==> src/rtl/ccff_loader_pkg.sv <==
// ---------------------------------------------------------------------------
// ccff_loader_pkg
// Shared definitions for the configuration-chain loader:
//   - loaderState_e : loader FSM states (IDLE, LOAD, SHIFT, DONE)
//   - chainGeom_t   : number of host words per load and the bit count of a
//                     partial last word
//   - calcChainGeom : derives chainGeom_t from CHAIN_LEN and WORD_W
// ---------------------------------------------------------------------------
package ccff_loader_pkg;

  typedef enum logic [1:0] {
    IDLE  = 2'd0,
    LOAD  = 2'd1,
    SHIFT = 2'd2,
    DONE  = 2'd3
  } loaderState_e;

  typedef struct packed {
    int unsigned nWords;
    int unsigned remBits;
  } chainGeom_t;

  // nWords rounds up so a partial last word still counts as a word;
  // remBits == 0 means the last word is a full word.
  function automatic chainGeom_t calcChainGeom(input int unsigned chainLen,
                                               input int unsigned wordW);
    chainGeom_t geom;
    geom.nWords  = (chainLen + wordW - 1) / wordW;
    geom.remBits = chainLen % wordW;
    return geom;
  endfunction

endpackage

==> src/rtl/ccff_readback_packer.sv <==
// ---------------------------------------------------------------------------
// ccff_readback_packer
// Packs the bits falling out of the configuration chain tail into host-width
// readback words, LSB first. A word is emitted when WORD_W bits have been
// collected, or early (zero-padded above) on the final shift of a load.
//
// Ports:
//   clk_i      : clock (the loader's prog_clk)
//   reset_i    : synchronous active-high reset
//   sample_i   : this cycle is a shift cycle; capture tail_i
//   tail_i     : serial bit leaving the chain (pre-shift value)
//   flush_i    : this shift is the last one of the load
//   rbData_o   : packed readback word (registered)
//   rbValid_o  : one-cycle pulse qualifying rbData_o
// ---------------------------------------------------------------------------
module ccff_readback_packer #(
  parameter int WORD_W = 32
) (
  input  logic              clk_i,
  input  logic              reset_i,
  input  logic              sample_i,
  input  logic              tail_i,
  input  logic              flush_i,
  output logic [WORD_W-1:0] rbData_o,
  output logic              rbValid_o
);

  localparam int CNT_W = $clog2(WORD_W);

  logic [WORD_W-1:0] packQ, packD;
  logic [WORD_W-1:0] rbDataQ, rbDataD;
  logic [CNT_W-1:0]  cntQ, cntD;
  logic              rbValidQ, rbValidD;

  // Each sampled tail bit lands at the position given by the bit counter, so
  // the first bit out of the chain ends up in bit 0. The pack register is
  // cleared whenever a word is emitted, which is what zero-pads a partial
  // final word.
  always_comb begin
    packD    = packQ;
    cntD     = cntQ;
    rbDataD  = rbDataQ;
    rbValidD = 1'b0;
    if (sample_i) begin
      packD[cntQ] = tail_i;
      if ((cntQ == CNT_W'(WORD_W - 1)) || flush_i) begin
        rbDataD  = packD;
        rbValidD = 1'b1;
        packD    = '0;
        cntD     = '0;
      end else begin
        cntD = cntQ + CNT_W'(1);
      end
    end
  end

  // Registers for the packer; the emitted word and its pulse appear the
  // cycle after the shift that completed it.
  always_ff @(posedge clk_i) begin
    if (reset_i) begin
      packQ    <= '0;
      cntQ     <= '0;
      rbDataQ  <= '0;
      rbValidQ <= 1'b0;
    end else begin
      packQ    <= packD;
      cntQ     <= cntD;
      rbDataQ  <= rbDataD;
      rbValidQ <= rbValidD;
    end
  end

  assign rbData_o  = rbDataQ;
  assign rbValid_o = rbValidQ;

endmodule

==> src/rtl/ccff_loader.sv <==
// ---------------------------------------------------------------------------
// ccff_loader
// Loads the fabric configuration flip-flop chain. Host words arrive over a
// valid/ready port and are serialized LSB first onto ccff_head while
// ccff_shift_en gates prog_clk to the chain, one bit per enabled cycle.
// Exactly CHAIN_LEN bits are shifted per load, then cfg_done is raised.
// Optional readback (macro CCFF_LOADER_READBACK_EN) packs the bits leaving
// the chain at ccff_tail into words on rb_data/rb_valid.
//
// Ports:
//   prog_clk      : clock, rising edge
//   prog_reset    : synchronous active-high reset
//   cfg_start     : start a load (honoured only in IDLE or DONE)
//   cfg_data      : bitstream word, word 0 and bit 0 first
//   cfg_valid     : cfg_data valid
//   cfg_ready     : word accepted this cycle when cfg_valid is high
//   ccff_head     : serial bit into the chain
//   ccff_shift_en : chain clock enable, high on each shift cycle
//   ccff_tail     : serial bit out of the chain
//   cfg_busy      : load in progress (LOAD or SHIFT)
//   cfg_done      : load complete, held until cfg_start or reset
//   rb_data       : readback word (0 when readback is compiled out)
//   rb_valid      : readback word strobe (0 when readback is compiled out)
// ---------------------------------------------------------------------------
module ccff_loader
  import ccff_loader_pkg::*;
#(
  parameter int CHAIN_LEN = 1024,
  parameter int WORD_W    = 32
) (
  input  logic              prog_clk,
  input  logic              prog_reset,
  input  logic              cfg_start,
  input  logic [WORD_W-1:0] cfg_data,
  input  logic              cfg_valid,
  output logic              cfg_ready,
  output logic              ccff_head,
  output logic              ccff_shift_en,
  input  logic              ccff_tail,
  output logic              cfg_busy,
  output logic              cfg_done,
  output logic [WORD_W-1:0] rb_data,
  output logic              rb_valid
);

  localparam chainGeom_t  GEOM   = calcChainGeom(CHAIN_LEN, WORD_W);
  localparam int unsigned NWORDS = GEOM.nWords;
  localparam int CNT_W  = $clog2(CHAIN_LEN + 1);
  localparam int WBIT_W = $clog2(WORD_W);
  localparam int WCNT_W = $clog2(NWORDS + 1);

  loaderState_e      stateQ, stateD;
  logic [WORD_W-1:0] shregQ, shregD;
  logic [CNT_W-1:0]  bitCntQ, bitCntD;
  logic [WBIT_W-1:0] wordBitQ, wordBitD;
  logic [WCNT_W-1:0] wordCntQ, wordCntD;
  logic              headQ, headD;
  logic              shiftEnQ, shiftEnD;
  logic              busyQ, doneQ;
  logic              finalBit, wordEnd, acceptWord;

  // finalBit marks the cycle shifting bit CHAIN_LEN-1 of the load; wordEnd
  // marks the last bit of a full word. Non-final words are always full, so a
  // word boundary before the final bit only ever happens at WORD_W-1.
  assign finalBit = (bitCntQ == CNT_W'(CHAIN_LEN - 1));
  assign wordEnd  = (wordBitQ == WBIT_W'(WORD_W - 1));

  // Ready is decoded combinationally so the next word can be taken on the
  // last bit of the current one, keeping the shift stream gap-free.
  assign cfg_ready = (stateQ == LOAD) ||
                     ((stateQ == SHIFT) && wordEnd && !finalBit &&
                      (wordCntQ < WCNT_W'(NWORDS)));
  assign acceptWord = cfg_ready && cfg_valid;

  // Next-state logic. ccff_head and ccff_shift_en are registered, so the
  // values for the coming shift cycle are prepared here: on an accept the
  // head gets data bit 0 straight away and the shift register keeps the
  // remaining bits. Outside SHIFT the head is left untouched.
  always_comb begin
    stateD   = stateQ;
    shregD   = shregQ;
    bitCntD  = bitCntQ;
    wordBitD = wordBitQ;
    wordCntD = wordCntQ;
    headD    = headQ;
    shiftEnD = 1'b0;
    case (stateQ)
      IDLE, DONE: begin
        if (cfg_start) begin
          stateD   = LOAD;
          bitCntD  = '0;
          wordBitD = '0;
          wordCntD = '0;
        end
      end
      LOAD: begin
      end
      SHIFT: begin
        bitCntD = bitCntQ + CNT_W'(1);
        if (finalBit) begin
          stateD = DONE;
        end else if (wordEnd) begin
          if (!cfg_valid) begin
            stateD = LOAD;
          end
        end else begin
          headD    = shregQ[0];
          shregD   = shregQ >> 1;
          shiftEnD = 1'b1;
          wordBitD = wordBitQ + WBIT_W'(1);
        end
      end
      default: stateD = IDLE;
    endcase
    if (acceptWord) begin
      stateD   = SHIFT;
      headD    = cfg_data[0];
      shregD   = cfg_data >> 1;
      shiftEnD = 1'b1;
      wordBitD = '0;
      wordCntD = wordCntQ + WCNT_W'(1);
    end
  end

  // State and output registers. Busy and done are decoded from the next
  // state so they line up with the state they describe.
  always_ff @(posedge prog_clk) begin
    if (prog_reset) begin
      stateQ   <= IDLE;
      shregQ   <= '0;
      bitCntQ  <= '0;
      wordBitQ <= '0;
      wordCntQ <= '0;
      headQ    <= 1'b0;
      shiftEnQ <= 1'b0;
      busyQ    <= 1'b0;
      doneQ    <= 1'b0;
    end else begin
      stateQ   <= stateD;
      shregQ   <= shregD;
      bitCntQ  <= bitCntD;
      wordBitQ <= wordBitD;
      wordCntQ <= wordCntD;
      headQ    <= headD;
      shiftEnQ <= shiftEnD;
      busyQ    <= (stateD == LOAD) || (stateD == SHIFT);
      doneQ    <= (stateD == DONE);
    end
  end

  assign ccff_head     = headQ;
  assign ccff_shift_en = shiftEnQ;
  assign cfg_busy      = busyQ;
  assign cfg_done      = doneQ;

`ifdef CCFF_LOADER_READBACK_EN
  // The tail bit is captured on every shift cycle; the final shift flushes
  // whatever partial word has accumulated.
  ccff_readback_packer #(
    .WORD_W (WORD_W)
  ) uPacker (
    .clk_i     (prog_clk),
    .reset_i   (prog_reset),
    .sample_i  (shiftEnQ),
    .tail_i    (ccff_tail),
    .flush_i   (finalBit),
    .rbData_o  (rb_data),
    .rbValid_o (rb_valid)
  );
`else
  logic unusedTail;
  assign unusedTail = ccff_tail;
  assign rb_data    = '0;
  assign rb_valid   = 1'b0;
`endif

endmodule

==> config.mk <==
export PLATFORM = asap7
export DESIGN_NAME = ccff_loader
export DESIGN_NICKNAME = d
export VERILOG_FILES = /design/src/rtl/ccff_loader_pkg.sv /design/src/rtl/ccff_readback_packer.sv /design/src/rtl/ccff_loader.sv
export SDC_FILE = /design/constraint.sdc
export NUM_CORES = 1
export LEC_CHECK = 0
export BUFFER_PORTS_ARGS = -buffer_cell BUFx2_ASAP7_75t_R
export CORE_ASPECT_RATIO = 1.2
export CORE_MARGIN = 1
export CORE_UTILIZATION = 45
export CORNER = TC
export CTS_BUF_LIST = BUFx2_ASAP7_75t_R
export DETAILED_ROUTE_END_ITERATION = 8
export PLACE_DENSITY = 0.68
export REMOVE_ABC_BUFFERS = 1
export SLEW_MARGIN = 15
export SYNTH_ARGS = -nofsm -noshare
export SYNTH_HDL_FRONTEND = slang
export SYNTH_SLANG_ARGS = --single-unit
==> constraint.sdc <==
# times in ps, capacitances in fF
create_clock -name prog_clk -period 410 [get_ports prog_clk]
set_input_delay 0 -clock prog_clk [delete_from_list [all_inputs] [get_ports prog_clk]]
set_output_delay 0 -clock prog_clk [all_outputs]
set_load 1 [all_outputs]
==> results of run 1 <==
state kept, by name (all words and copies together), names as in the netlist:
register and count:
shregQ 31, bitCntQ 11, wordCntQ 6, wordBitQ 5, stateQ 2, ccff_head 1
ccff_shift_en 1, cfg_busy 1, cfg_done 1
repair_timing:
item	CTS	global route
hold buffers	73	1
hold endpoints to repair	45	1
setup buffers	0	0
cell families (layout without fill, tap and decap cells):
group / count (synthesis) / in the layout
other: 1 / 33
adders and majority gates: 2 / 2
buffers and inverters: 86 / 165
AOI/OAI and AO/OA: 105 / 105
xor gates and xnor gates: 3 / 3
DFF: 59 / 59
and+or+nand+nor: 133 / 133
layer usage:
metal / vias up / part of all wire / GRT usage
M6: 0 / 0 / 0
M2: 1912 / 0.39 / 0.1659
M3: 149 / 0.49 / 0.1484
M4: 58 / 0.059 / 0.02472
M7: - / 0 / 0
M1: 1504 / - / -
M5: 0 / 0.056 / 0.02966
path summary, 6_finish.rpt:
path               from           to  slack, ps  cells after the start
max          bitCntQ[2]   shregQ[30]         39                      8
min           cfg_start  bitCntQ[10]          6                      5
max reg2reg  bitCntQ[2]   shregQ[30]         39                      8
min reg2reg  bitCntQ[0]   bitCntQ[0]         67                      1
through the flow:
stage / area, µm² / setup slack, ps / util / setup TNS, ps / hold slack, ps
floorplan: 46.31 / -232.0 / - / -8611 / -5.291
global placement: 52.81 / 59.07 / 0.4872 / 0 / 30.34
detailed placement: 52.81 / 58.29 / 0.4872 / 0 / 31.26
CTS: 59.27 / 50.76 / 0.5468 / 0 / 3.962
global route: 59.34 / 36.72 / 0.5475 / 0 / 0.1987
finish: 59.34 / 38.74 / 0.5475 / 0 / 6.460
power groups by stage:
stage               registers (W)  logic (W)  clock network (W)
finish                   0.000195  0.0000905          0.0000936
global route             0.000196  0.0000958           0.000102
detailed placement       0.000203  0.0000785                  0
CTS                      0.000195  0.0000903          0.0000959
global placement         0.000203  0.0000782                  0
floorplan                0.000204  0.0000647                  0
cell usage after synthesis, drive strengths merged, types with 2 or more instances:
| cell type | number |
|---|---|
| XNOR2 | 2 |
| NAND2 | 15 |
| AO22 | 2 |
| AND4 | 2 |
| OA211 | 5 |
| OA21 | 36 |
| INV | 24 |
| OR3 | 12 |
| AOI21 | 11 |
| OR5 | 5 |
| AND3 | 41 |
| MAJ | 2 |
| OR4 | 4 |
| AOI211 | 32 |
| OR2 | 4 |
| DFFHQN | 59 |
| BUF | 62 |
| AND2 | 41 |
| AOI221 | 2 |
| AO21 | 11 |
| NOR2 | 7 |
layout make-up:
| cell class | instances | area (µm²) |
|---|---|---|
| fillers | 572 | 49.05 |
| inverters | 24 | 1.050 |
| clock inverters | 6 | 0.4082 |
| multi-input cells | 243 | 26.61 |
| well taps | 84 | 2.449 |
| flip-flops and latches | 59 | 17.20 |
| tie cells | 33 | 1.443 |
| clock buffers | 10 | 0.7290 |
| repair buffers | 125 | 9.448 |
critical path, cell delays in order (launching register included):
cell	delay [ps]
DFFHQNx1	69
OR5x1	54
BUFx3	27
NOR2x2	23
AOI221x1	27
BUFx10	37
OR3x1	50
AOI21x1	13
BUFx2	19
==> results.sh, run 1 <==
export IMPL_cp_data_required_time_ps=461
export IMPL_numPortBuffers=40
export IMPL_cp_end_kind="register"
export IMPL_p_switching_w=0.0001144
export IMPL_power_frac_seq=0.515
export IMPL_p_total_w=0.0003796
export IMPL_htreeDepth=3
export IMPL_grt_first_pass_wirelength_mm=1.570
export IMPL_p_comb_frac=0.238
export IMPL_synth_comb_area_leader="compound AO/OA/AOI/OAI gates"
export IMPL_p_leak_nw=52.16
export IMPL_post_route_drc_count=0
export IMPL_viasPerCell=6.204
export IMPL_finClkSkew_ps=5.850
export IMPL_p_per_area_nw_per_um2=6397
export IMPL_drtIter0Drc=97
export IMPL_clkPwrFrac=0.247
export IMPL_min_path_type="input port to register"
export IMPL_ys_seq_area_frac=0.3459
export IMPL_yosys_area_top_type="DFFHQNx1"
export IMPL_rsz0062_at_grt="false"
export IMPL_ant_nets=0
export IMPL_syn_to_final_growth_pct=19.32
export IMPL_synth_compound_area_share=0.2770
export IMPL_gp_congestion=0.5156
export IMPL_final_cell_mix="124 x BUFx2, 59 x DFFHQNx1, 41 x AND2x2, 41 x AND3x1, 36 x OA21x2"
export IMPL_synthArstFlopShare=0
export IMPL_path_max_fanout=73
export IMPL_arrival_ps=422
export IMPL_min_period_ps=371.3
export IMPL_ctsResizeCount=0
export IMPL_synth_top_area_frac=0.3459
export IMPL_dp_hpwl_um=599.8
export IMPL_p_int_w=0.0002651
export IMPL_worst_pin_slew_ps=153.3
export IMPL_final_setup_viol_count=0
export IMPL_synthSimpleGateAreaFrac=0.2430
export IMPL_finalCritPeriodShare=0.9055
export IMPL_ios=75
export IMPL_maxCapViolCount=0
export IMPL_dr_pass1_iters=3
export IMPL_wl_per_cell_um=1.565
export IMPL_cts_root_buf="BUFx2"
export IMPL_swShare=0.3014
export IMPL_ys_warnings_count=1
export IMPL_ys_seq_elements=59
export IMPL_fmax_mhz=2694
export IMPL_layout_commonest_cell="BUFx2"
export IMPL_crit_type="register to register"
export IMPL_synth_main_ff_cell="DFFHQNx1"
export IMPL_netlist_area_um2=49.73
export IMPL_numCtsBuffers=9
export IMPL_start_kind="register"
export IMPL_final_hold_viol_count=0
export IMPL_synthAdderAreaFrac=0.005277
export IMPL_fp_dieH_um=13.52
export IMPL_grt_pass1_vias=3645
export IMPL_synthTopCellsByArea="DFFHQNx1 35%, AOI211x1 11%, BUFx2 8.4%, OA21x2 7.4%, AND2x2 7.2%"
export IMPL_numClockSinks=59
export IMPL_die_area_um2=156.7
export IMPL_cts_buffer_depth=2
export IMPL_clk_latency_ps=64
export IMPL_tritoncts="built"
export IMPL_final_nets=532
export IMPL_fin_cells=584
export IMPL_start_util=0.4588
export IMPL_wl_m4_um=54
export IMPL_grt_max_degree=74
export IMPL_core_area_um2=108.4
export IMPL_wl_m3_um=448
export IMPL_dr_total_vias=3623
export IMPL_num_rows=42
export IMPL_syn_avg_cell_area_um2=0.1278
export IMPL_grt_use_total=0.07532
export IMPL_drt_total_wl_um=914
export IMPL_relSlewSlack=0.5209
export IMPL_wl_m2_um=360
export IMPL_grt_ovfl_total=0
export IMPL_dp_cells=494
export IMPL_clk_pin_slew_ps=30
export IMPL_synth_xor_xnor_area_share=0.009675
export IMPL_syn_inst=389
export IMPL_layout_drive_gt1_share=0.4740
export IMPL_ir_drop_mv=2.574
export IMPL_die_x_um=11.60
export IMPL_num_antenna_cells=0
export IMPL_status="completed"
export IMPL_synth_cell_type_count=35
export IMPL_drv_slew=0
Power figures use the tool's default switching activity.
==> run 2: changes to the inputs <==
- ABC_AREA: unset -> 1
- clock period: 410 -> 430 ps (I/O delays scaled with it)
==> run 2 against run 1 <==
Final cell count is 24% higher. Synthesized area grew 15%. Global-route usage grew 0.43 points. Sequential share of layout area decreased by 4.4 points. Combinational power grew 54%. Critical path depth grew 3. Highest routed layer unchanged. Clock power down 7.8%. Power grew 8.6%. Die area rose by 13%. Maximum frequency fell by 2.1%. Routed wire length increased by 18%.
==> results.sh, run 2 <==
export IMPL_status="completed"
export IMPL_fp_dieH_um=14.37
export IMPL_relSlewSlack=0.5003
export IMPL_synth_common_cells="72 x INVx1, 67 x NAND2x1, 65 x OAI21x1, 59 x DFFHQNx1, 54 x BUFx2"
export IMPL_final_nets=670
export IMPL_largest_reg_flops=31
export IMPL_syn_avg_cell_area_um2=0.1177
export IMPL_grt_use_total=0.07959
export IMPL_synth_main_ff_cell="DFFHQNx1"
export IMPL_numPortBuffers=40
export IMPL_crit_chain="INVx1 -> NOR2x1 -> BUFx3 -> AND2x2 -> BUFx3 -> NAND3x1 -> OAI21x1 -> OAI21x1 -> BUFx2 -> AOI21x1 -> BUFx2"
export IMPL_path_max_fanout=31
export IMPL_ys_seq_area_frac=0.3000
export IMPL_cp_end_kind="register"
export IMPL_num_rows=45
export IMPL_fmax_mhz=2637
export IMPL_worst_pin_slew_ps=159.9
export IMPL_die_area_um2=176.7
export IMPL_cpPeakStageDelay_ps=67
export IMPL_htreeDepth=3
export IMPL_synth_cell_type_count=29
export IMPL_hold_path_startpoint="cfg_start"
export IMPL_gp_congestion=0.5193
export IMPL_top_register="shregQ"
export IMPL_cts_root_buf="BUFx2"
export IMPL_start_util=0.4600
export IMPL_p_leak_nw=57.95
export IMPL_synth_top_area_frac=0.3000
export IMPL_syn_inst=487
export IMPL_dp_hpwl_um=691.4
export IMPL_final_cell_mix="165 x BUFx2, 71 x INVx1, 67 x NAND2x1"
export IMPL_rr_endpoint="shregQ[28]"
export IMPL_hold_path_depth=5
export IMPL_tns_ps=0
export IMPL_finClkSkew_ps=6.966
export IMPL_grt_pass1_vias=4421
export IMPL_drt_total_wl_mm=1.077
export IMPL_core_area_um2=124.7
export IMPL_min_period_ps=379.2
export IMPL_clk_pin_slew_ps=32
export IMPL_dp_cells=598
export IMPL_synthArstFlopShare=0
export IMPL_ys_warnings_count=1
export IMPL_cp_slowest_cell="DFFHQNx1"
export IMPL_maxCapViolCount=0
export IMPL_num_antenna_cells=0
export IMPL_p_per_area_nw_per_um2=5887
export IMPL_layout_drive_gt1_share=0.3124
export IMPL_min_to="bitCntQ[5]"
export IMPL_finalCritPeriodShare=0.8818
export IMPL_final_setup_viol_count=0
export IMPL_cts_buffer_depth=2
export IMPL_numClockSinks=59
export IMPL_netlist_area_um2=57.34
export IMPL_min_path_type="input port to register"
export IMPL_drtIter0Drc=76
export IMPL_r2r_slack_ps=51
export IMPL_start_kind="register"
export IMPL_rsz0062_at_grt="false"
export IMPL_synth_most_common_cell="INVx1"
export IMPL_ant_nets=0
export IMPL_p_total_w=0.0004123
export IMPL_synthTopCellsByArea="DFFHQNx1 30%, OAI21x1 13%, NAND2x1 10%, AOI21x1 9.8%, NAND3x1 7.8%"
export IMPL_syn_to_final_growth_pct=22.12
export IMPL_clk_latency_ps=63
export IMPL_crit_type="register to register"
export IMPL_worstRegToRegCells=11
export IMPL_final_hold_viol_count=0
export IMPL_numCtsBuffers=9
export IMPL_die_x_um=12.30
export IMPL_arrival_ps=429
export IMPL_tritoncts="built"
export IMPL_yosys_area_top_type="DFFHQNx1"
export IMPL_ys_seq_elements=59
export IMPL_post_route_drc_count=0
export IMPL_r2r_start="stateQ[0]"
export IMPL_wl_per_cell_um=1.481
export IMPL_cp_data_required_time_ps=480
export IMPL_ir_drop_mv=2.178
export IMPL_layout_commonest_cell="BUFx2"
export IMPL_drv_slew=0
export IMPL_dr_pass1_iters=4
export IMPL_grt_max_degree=34
export IMPL_largestRegisters="shregQ x31, bitCntQ x11, wordCntQ x6"
export IMPL_ios=75
export IMPL_path_buf_inv=5
export IMPL_grt_first_pass_wirelength_mm=1.862
export IMPL_viasPerCell=5.850
export IMPL_fin_cells=727
export IMPL_crit_family="buffers and inverters"
export IMPL_grt_ovfl_total=0
export IMPL_dr_total_vias=4253
[run 2: changes by cell type in the layout (fill, tap and decap cells not counted), sizes merged, moves of 31 or more]
| cell | change |
|---|---|
| AOI211 | -31 |
| BUF | +38 |
| AOI21 | +37 |
| NAND2 | +52 |
| INV | +48 |
| OA21 | -33 |
| AND2 | -37 |
| OAI21 | +64 |
[run 2: worst max path at each step]
| stage | slack, ps | from | to | cells after the start |
|---|---|---|---|---|
| after global placement | 80 | wordBitQ[0] | wordBitQ[2] | 9 |
| after global routing | 40 | stateQ[0] | shregQ[27] | 12 |
| after floorplan | -69 | bitCntQ[4] | shregQ[10] | 8 |
| after detailed placement | 75 | wordBitQ[0] | wordBitQ[3] | 9 |
| final | 51 | stateQ[0] | shregQ[28] | 11 |
| after CTS | 59 | wordBitQ[0] | shregQ[28] | 11 |
[run 2: layout make-up]
| cell class | count | area (µm²) |
|---|---|---|
| Clock inverter | 4 | 0.2333 |
| Inverter | 74 | 3.295 |
| Tie cell | 33 | 1.443 |
| Fill cell | 677 | 54.63 |
| Timing Repair Buffer | 162 | 11.98 |
| Clock buffer | 11 | 0.8019 |
| Tap cell | 90 | 2.624 |
| Multi-Input combinational cell | 294 | 32.44 |
| Sequential cell | 59 | 17.20 |
[run 2: logic make-up after synthesis]
group	share of synthesized area
simple gates	0.2838
compound gates	0.2708
buf+inv	0.1335
flops	0.3000
xor+xnor	0.01119
other cells	0.0007628
[run 2: worst reg2reg max path, stage by stage (launching register included)]
cell and delay [ps]:
DFFHQNx1 67, INVx1 19, NOR2x1 20, BUFx3 34, AND2x2 26, BUFx3 65
NAND3x1 45, OAI21x1 16, OAI21x1 16, BUFx2 24, AOI21x1 11, BUFx2 21
[run 2: metal layers]
metal / track usage / vias up / wire, µm
M4: 0.02939 / 54 / 82
M6: 0 / 0 / 0
M3: 0.1721 / 183 / 570
M1: - / 1785 / -
M2: 0.1570 / 2231 / 384
M5: 0.02545 / 0 / 40
M7: 0 / - / 0
[run 2: power by group]
| group | total (W) | switching, W | leakage [nW] | internal (W) |
|---|---|---|---|---|
| sequential | 0.000187 | 0.00000520 | 13.1 | 0.000182 |
| clock | 0.0000863 | 0.0000586 | 0.955 | 0.0000277 |
| combinational | 0.000139 | 0.0000864 | 43.9 | 0.0000527 |
| total | 0.000412 | 0.000150 | 57.9 | 0.000262 |
[run 2: metrics by stage]
step | worst slack [ps] | hold WS (ps) | util | instance area [µm²]
after CTS | 58.52 | 1.368 | 0.5565 | 69.37
after floorplan | -68.85 | -5.291 | - | 54.37
after global routing | 39.82 | 0.1055 | 0.5618 | 70.03
after global placement | 79.76 | 26.54 | 0.4868 | 60.68
after detailed placement | 75.19 | 27.15 | 0.4868 | 60.68
final | 50.81 | 4.455 | 0.5618 | 70.03
[run 2: timing repair]
action                                  in CTS  in global routing
setup buffers                                0                  0
endpoints found under the hold margin       44                  9
endpoints found under the setup margin       0                  0
hold buffers                               105                  9
resized for setup                            0                  0
==> run 3: changes to the inputs <==
- ABC_AREA: 1 -> 0
==> run 3 against run 2 <==
Final area down 16%. Critical endpoint is now shregQ[13]. Via count is 15% lower. Highest routed layer unchanged. Die area fell by 11%. Maximum frequency down 0.68%. Core utilization fell by 1.8 points. Sequential cell count did not move. Clock power fell by 0.6%. First-iteration DRC count grew 88%. Power fell by 13%. Critical path depth fell by 5. Final cell count shrank 20%. Count of clock-buffer cells in the layout down 2.
==> results.sh, run 3 (synthesis gave the netlist of run 1 again) <==
export IMPL_cts_root_buf="BUFx2"
export IMPL_multi_input_area_um2=26.61
export IMPL_p_per_area_nw_per_um2=6085
export IMPL_post_cts_setup_buffers=0
export IMPL_finalCoreUtilization=0.5433
export IMPL_die_area_um2=156.7
export IMPL_r2r_slack_ps=48
export IMPL_endpoint="shregQ[13]"
export IMPL_gp_congestion=0.5220
export IMPL_numCtsBuffers=9
export IMPL_wl_per_cell_um=1.568
export IMPL_min_period_ps=381.8
export IMPL_finClkSkew_ps=5.977
export IMPL_fp_dieH_um=13.52
export IMPL_final_cell_mix="121 x BUFx2, 59 x DFFHQNx1, 41 x AND2x2, 41 x AND3x1, 36 x OA21x2"
export IMPL_ir_drop_mv=2.206
export IMPL_min_path_type="input port to register"
export IMPL_ant_nets=0
export IMPL_seq_area_um2=17.20
export IMPL_dr_total_vias=3624
export IMPL_grt_use_total=0.07367
export IMPL_cts_buffer_depth=2
export IMPL_rr_endpoint="shregQ[13]"
export IMPL_worstRegToRegCells=6
export IMPL_path_max_fanout=32
export IMPL_arrival_ps=442
export IMPL_num_rows=42
export IMPL_drt_total_wl_um=908
export IMPL_numClockSinks=59
export IMPL_fmax_mhz=2619
export IMPL_clk_latency_ps=62
export IMPL_top_register="shregQ"
export IMPL_drv_slew=0
export IMPL_grt_ovfl_total=0
export IMPL_cp_end_kind="register"
export IMPL_layout_drive_gt1_share=0.4687
export IMPL_htreeDepth=3
export IMPL_power_frac_seq=0.520
export IMPL_start_util=0.4588
export IMPL_setup_slack_ps=48.21
export IMPL_maxCapViolCount=0
export IMPL_cp_data_required_time_ps=490
export IMPL_p_switching_w=0.0001080
export IMPL_status="completed"
export IMPL_layout_commonest_cell="BUFx2"
export IMPL_final_setup_viol_count=0
export IMPL_r2r_start="bitCntQ[3]"
export IMPL_timing_hold_ws_ps=8.197
export IMPL_grt_max_degree=74
export IMPL_dr_pass1_iters=2
export IMPL_largestRegisters="shregQ x31, bitCntQ x11, wordCntQ x6"
export IMPL_finalInstanceArea_um2=58.89
export IMPL_critPathLaunch="bitCntQ[3]"
export IMPL_viasPerCell=6.259
export IMPL_p_int_w=0.0002502
export IMPL_placedInstanceArea_um2=52.58
export IMPL_num_antenna_cells=0
export IMPL_dp_hpwl_um=593.3
export IMPL_p_leak_nw=51.32
export IMPL_post_route_drc_count=0
export IMPL_grt_first_pass_wirelength_mm=1.531
export IMPL_p_comb_frac=0.240
export IMPL_rsz0062_at_grt="false"
export IMPL_final_nets=528
export IMPL_core_area_um2=108.4
export IMPL_grt_pass1_vias=3588
export IMPL_ios=75
export IMPL_crit_type="register to register"
export IMPL_swShare=0.3015
export IMPL_fillers=576
export IMPL_numPortBuffers=40
export IMPL_die_x_um=11.60
export IMPL_place_worst_setup_slack_ps=58.61
export IMPL_final_hold_viol_count=0
export IMPL_largest_reg_flops=31
export IMPL_drtIter0Drc=143
export IMPL_clk_pin_slew_ps=33
export IMPL_clkPwrFrac=0.239
export IMPL_relSlewSlack=0.4688
export IMPL_syn_to_final_growth_pct=18.41
export IMPL_start_kind="register"
export IMPL_finalCritPeriodShare=0.8879
export IMPL_tritoncts="built"
export IMPL_worst_pin_slew_ps=170.0
## run 3: worst max-delay path: stages, from the launching register on
cell,delay [ps]
DFFHQNx1,68
OR5x1,72
OR5x1,96
NAND2x2,31
BUFx6f,41
AOI211x1,30
OA21x2,31
## run 3: worst min path at each step
stage	from	end	slack (ps)	cells after the start
2_1_floorplan	prog_reset	bitCntQ[10]	-5	1
3_3_place_gp	cfg_data[31]	shregQ[30]	30	3
3_5_place_dp	cfg_data[31]	shregQ[30]	31	3
4_1_cts	cfg_data[18]	shregQ[17]	4	5
5_1_grt	cfg_data[21]	shregQ[20]	2	5
6_report	cfg_data[18]	shregQ[17]	8	5
## run 3: power groups by stage
stage	Combinational, W	Sequential (W)	Clock [W]
2_1_floorplan	0.0000617	0.000194	0
3_3_place_gp	0.0000745	0.000193	0
3_5_place_dp	0.0000748	0.000194	0
4_1_cts	0.0000861	0.000186	0.0000880
5_1_grt	0.0000914	0.000187	0.0000926
6_report	0.0000862	0.000186	0.0000858
## run 3: area by class of cell
cell class,count,area share
multi-input cells,243,0.4518
flip-flops and latches,59,0.2922
repair buffers,121,0.1540
well taps,84,0.04159
tie cells,33,0.02451
inverters,24,0.01783
clock buffers,9,0.01114
clock inverters,6,0.006932
## run 3: timing repair
action,4_1_cts,5_1_grt
resized for setup,0,0
hold buffers,72,0
endpoints found under the hold margin,44,0
setup endpoints to repair,0,0
## run 3: metrics by stage
| step | setup TNS [ps] | power (W) | cells |
|---|---|---|---|
| floorplan | -7809 | 0.0002559 | 359 |
| CTS | 0 | 0.0003605 | 579 |
| finish | 0 | 0.0003583 | 579 |
| global placement | 0 | 0.0002680 | 492 |
| detailed placement | 0 | 0.0002685 | 492 |
| global route | 0 | 0.0003710 | 579 |
## run 3: metal layers
layer	GRT usage	wire length [µm]
M5	0.03602	56
M6	0	0
M4	0.01478	50
M3	0.1470	447
M2	0.1626	353
M7	0	0
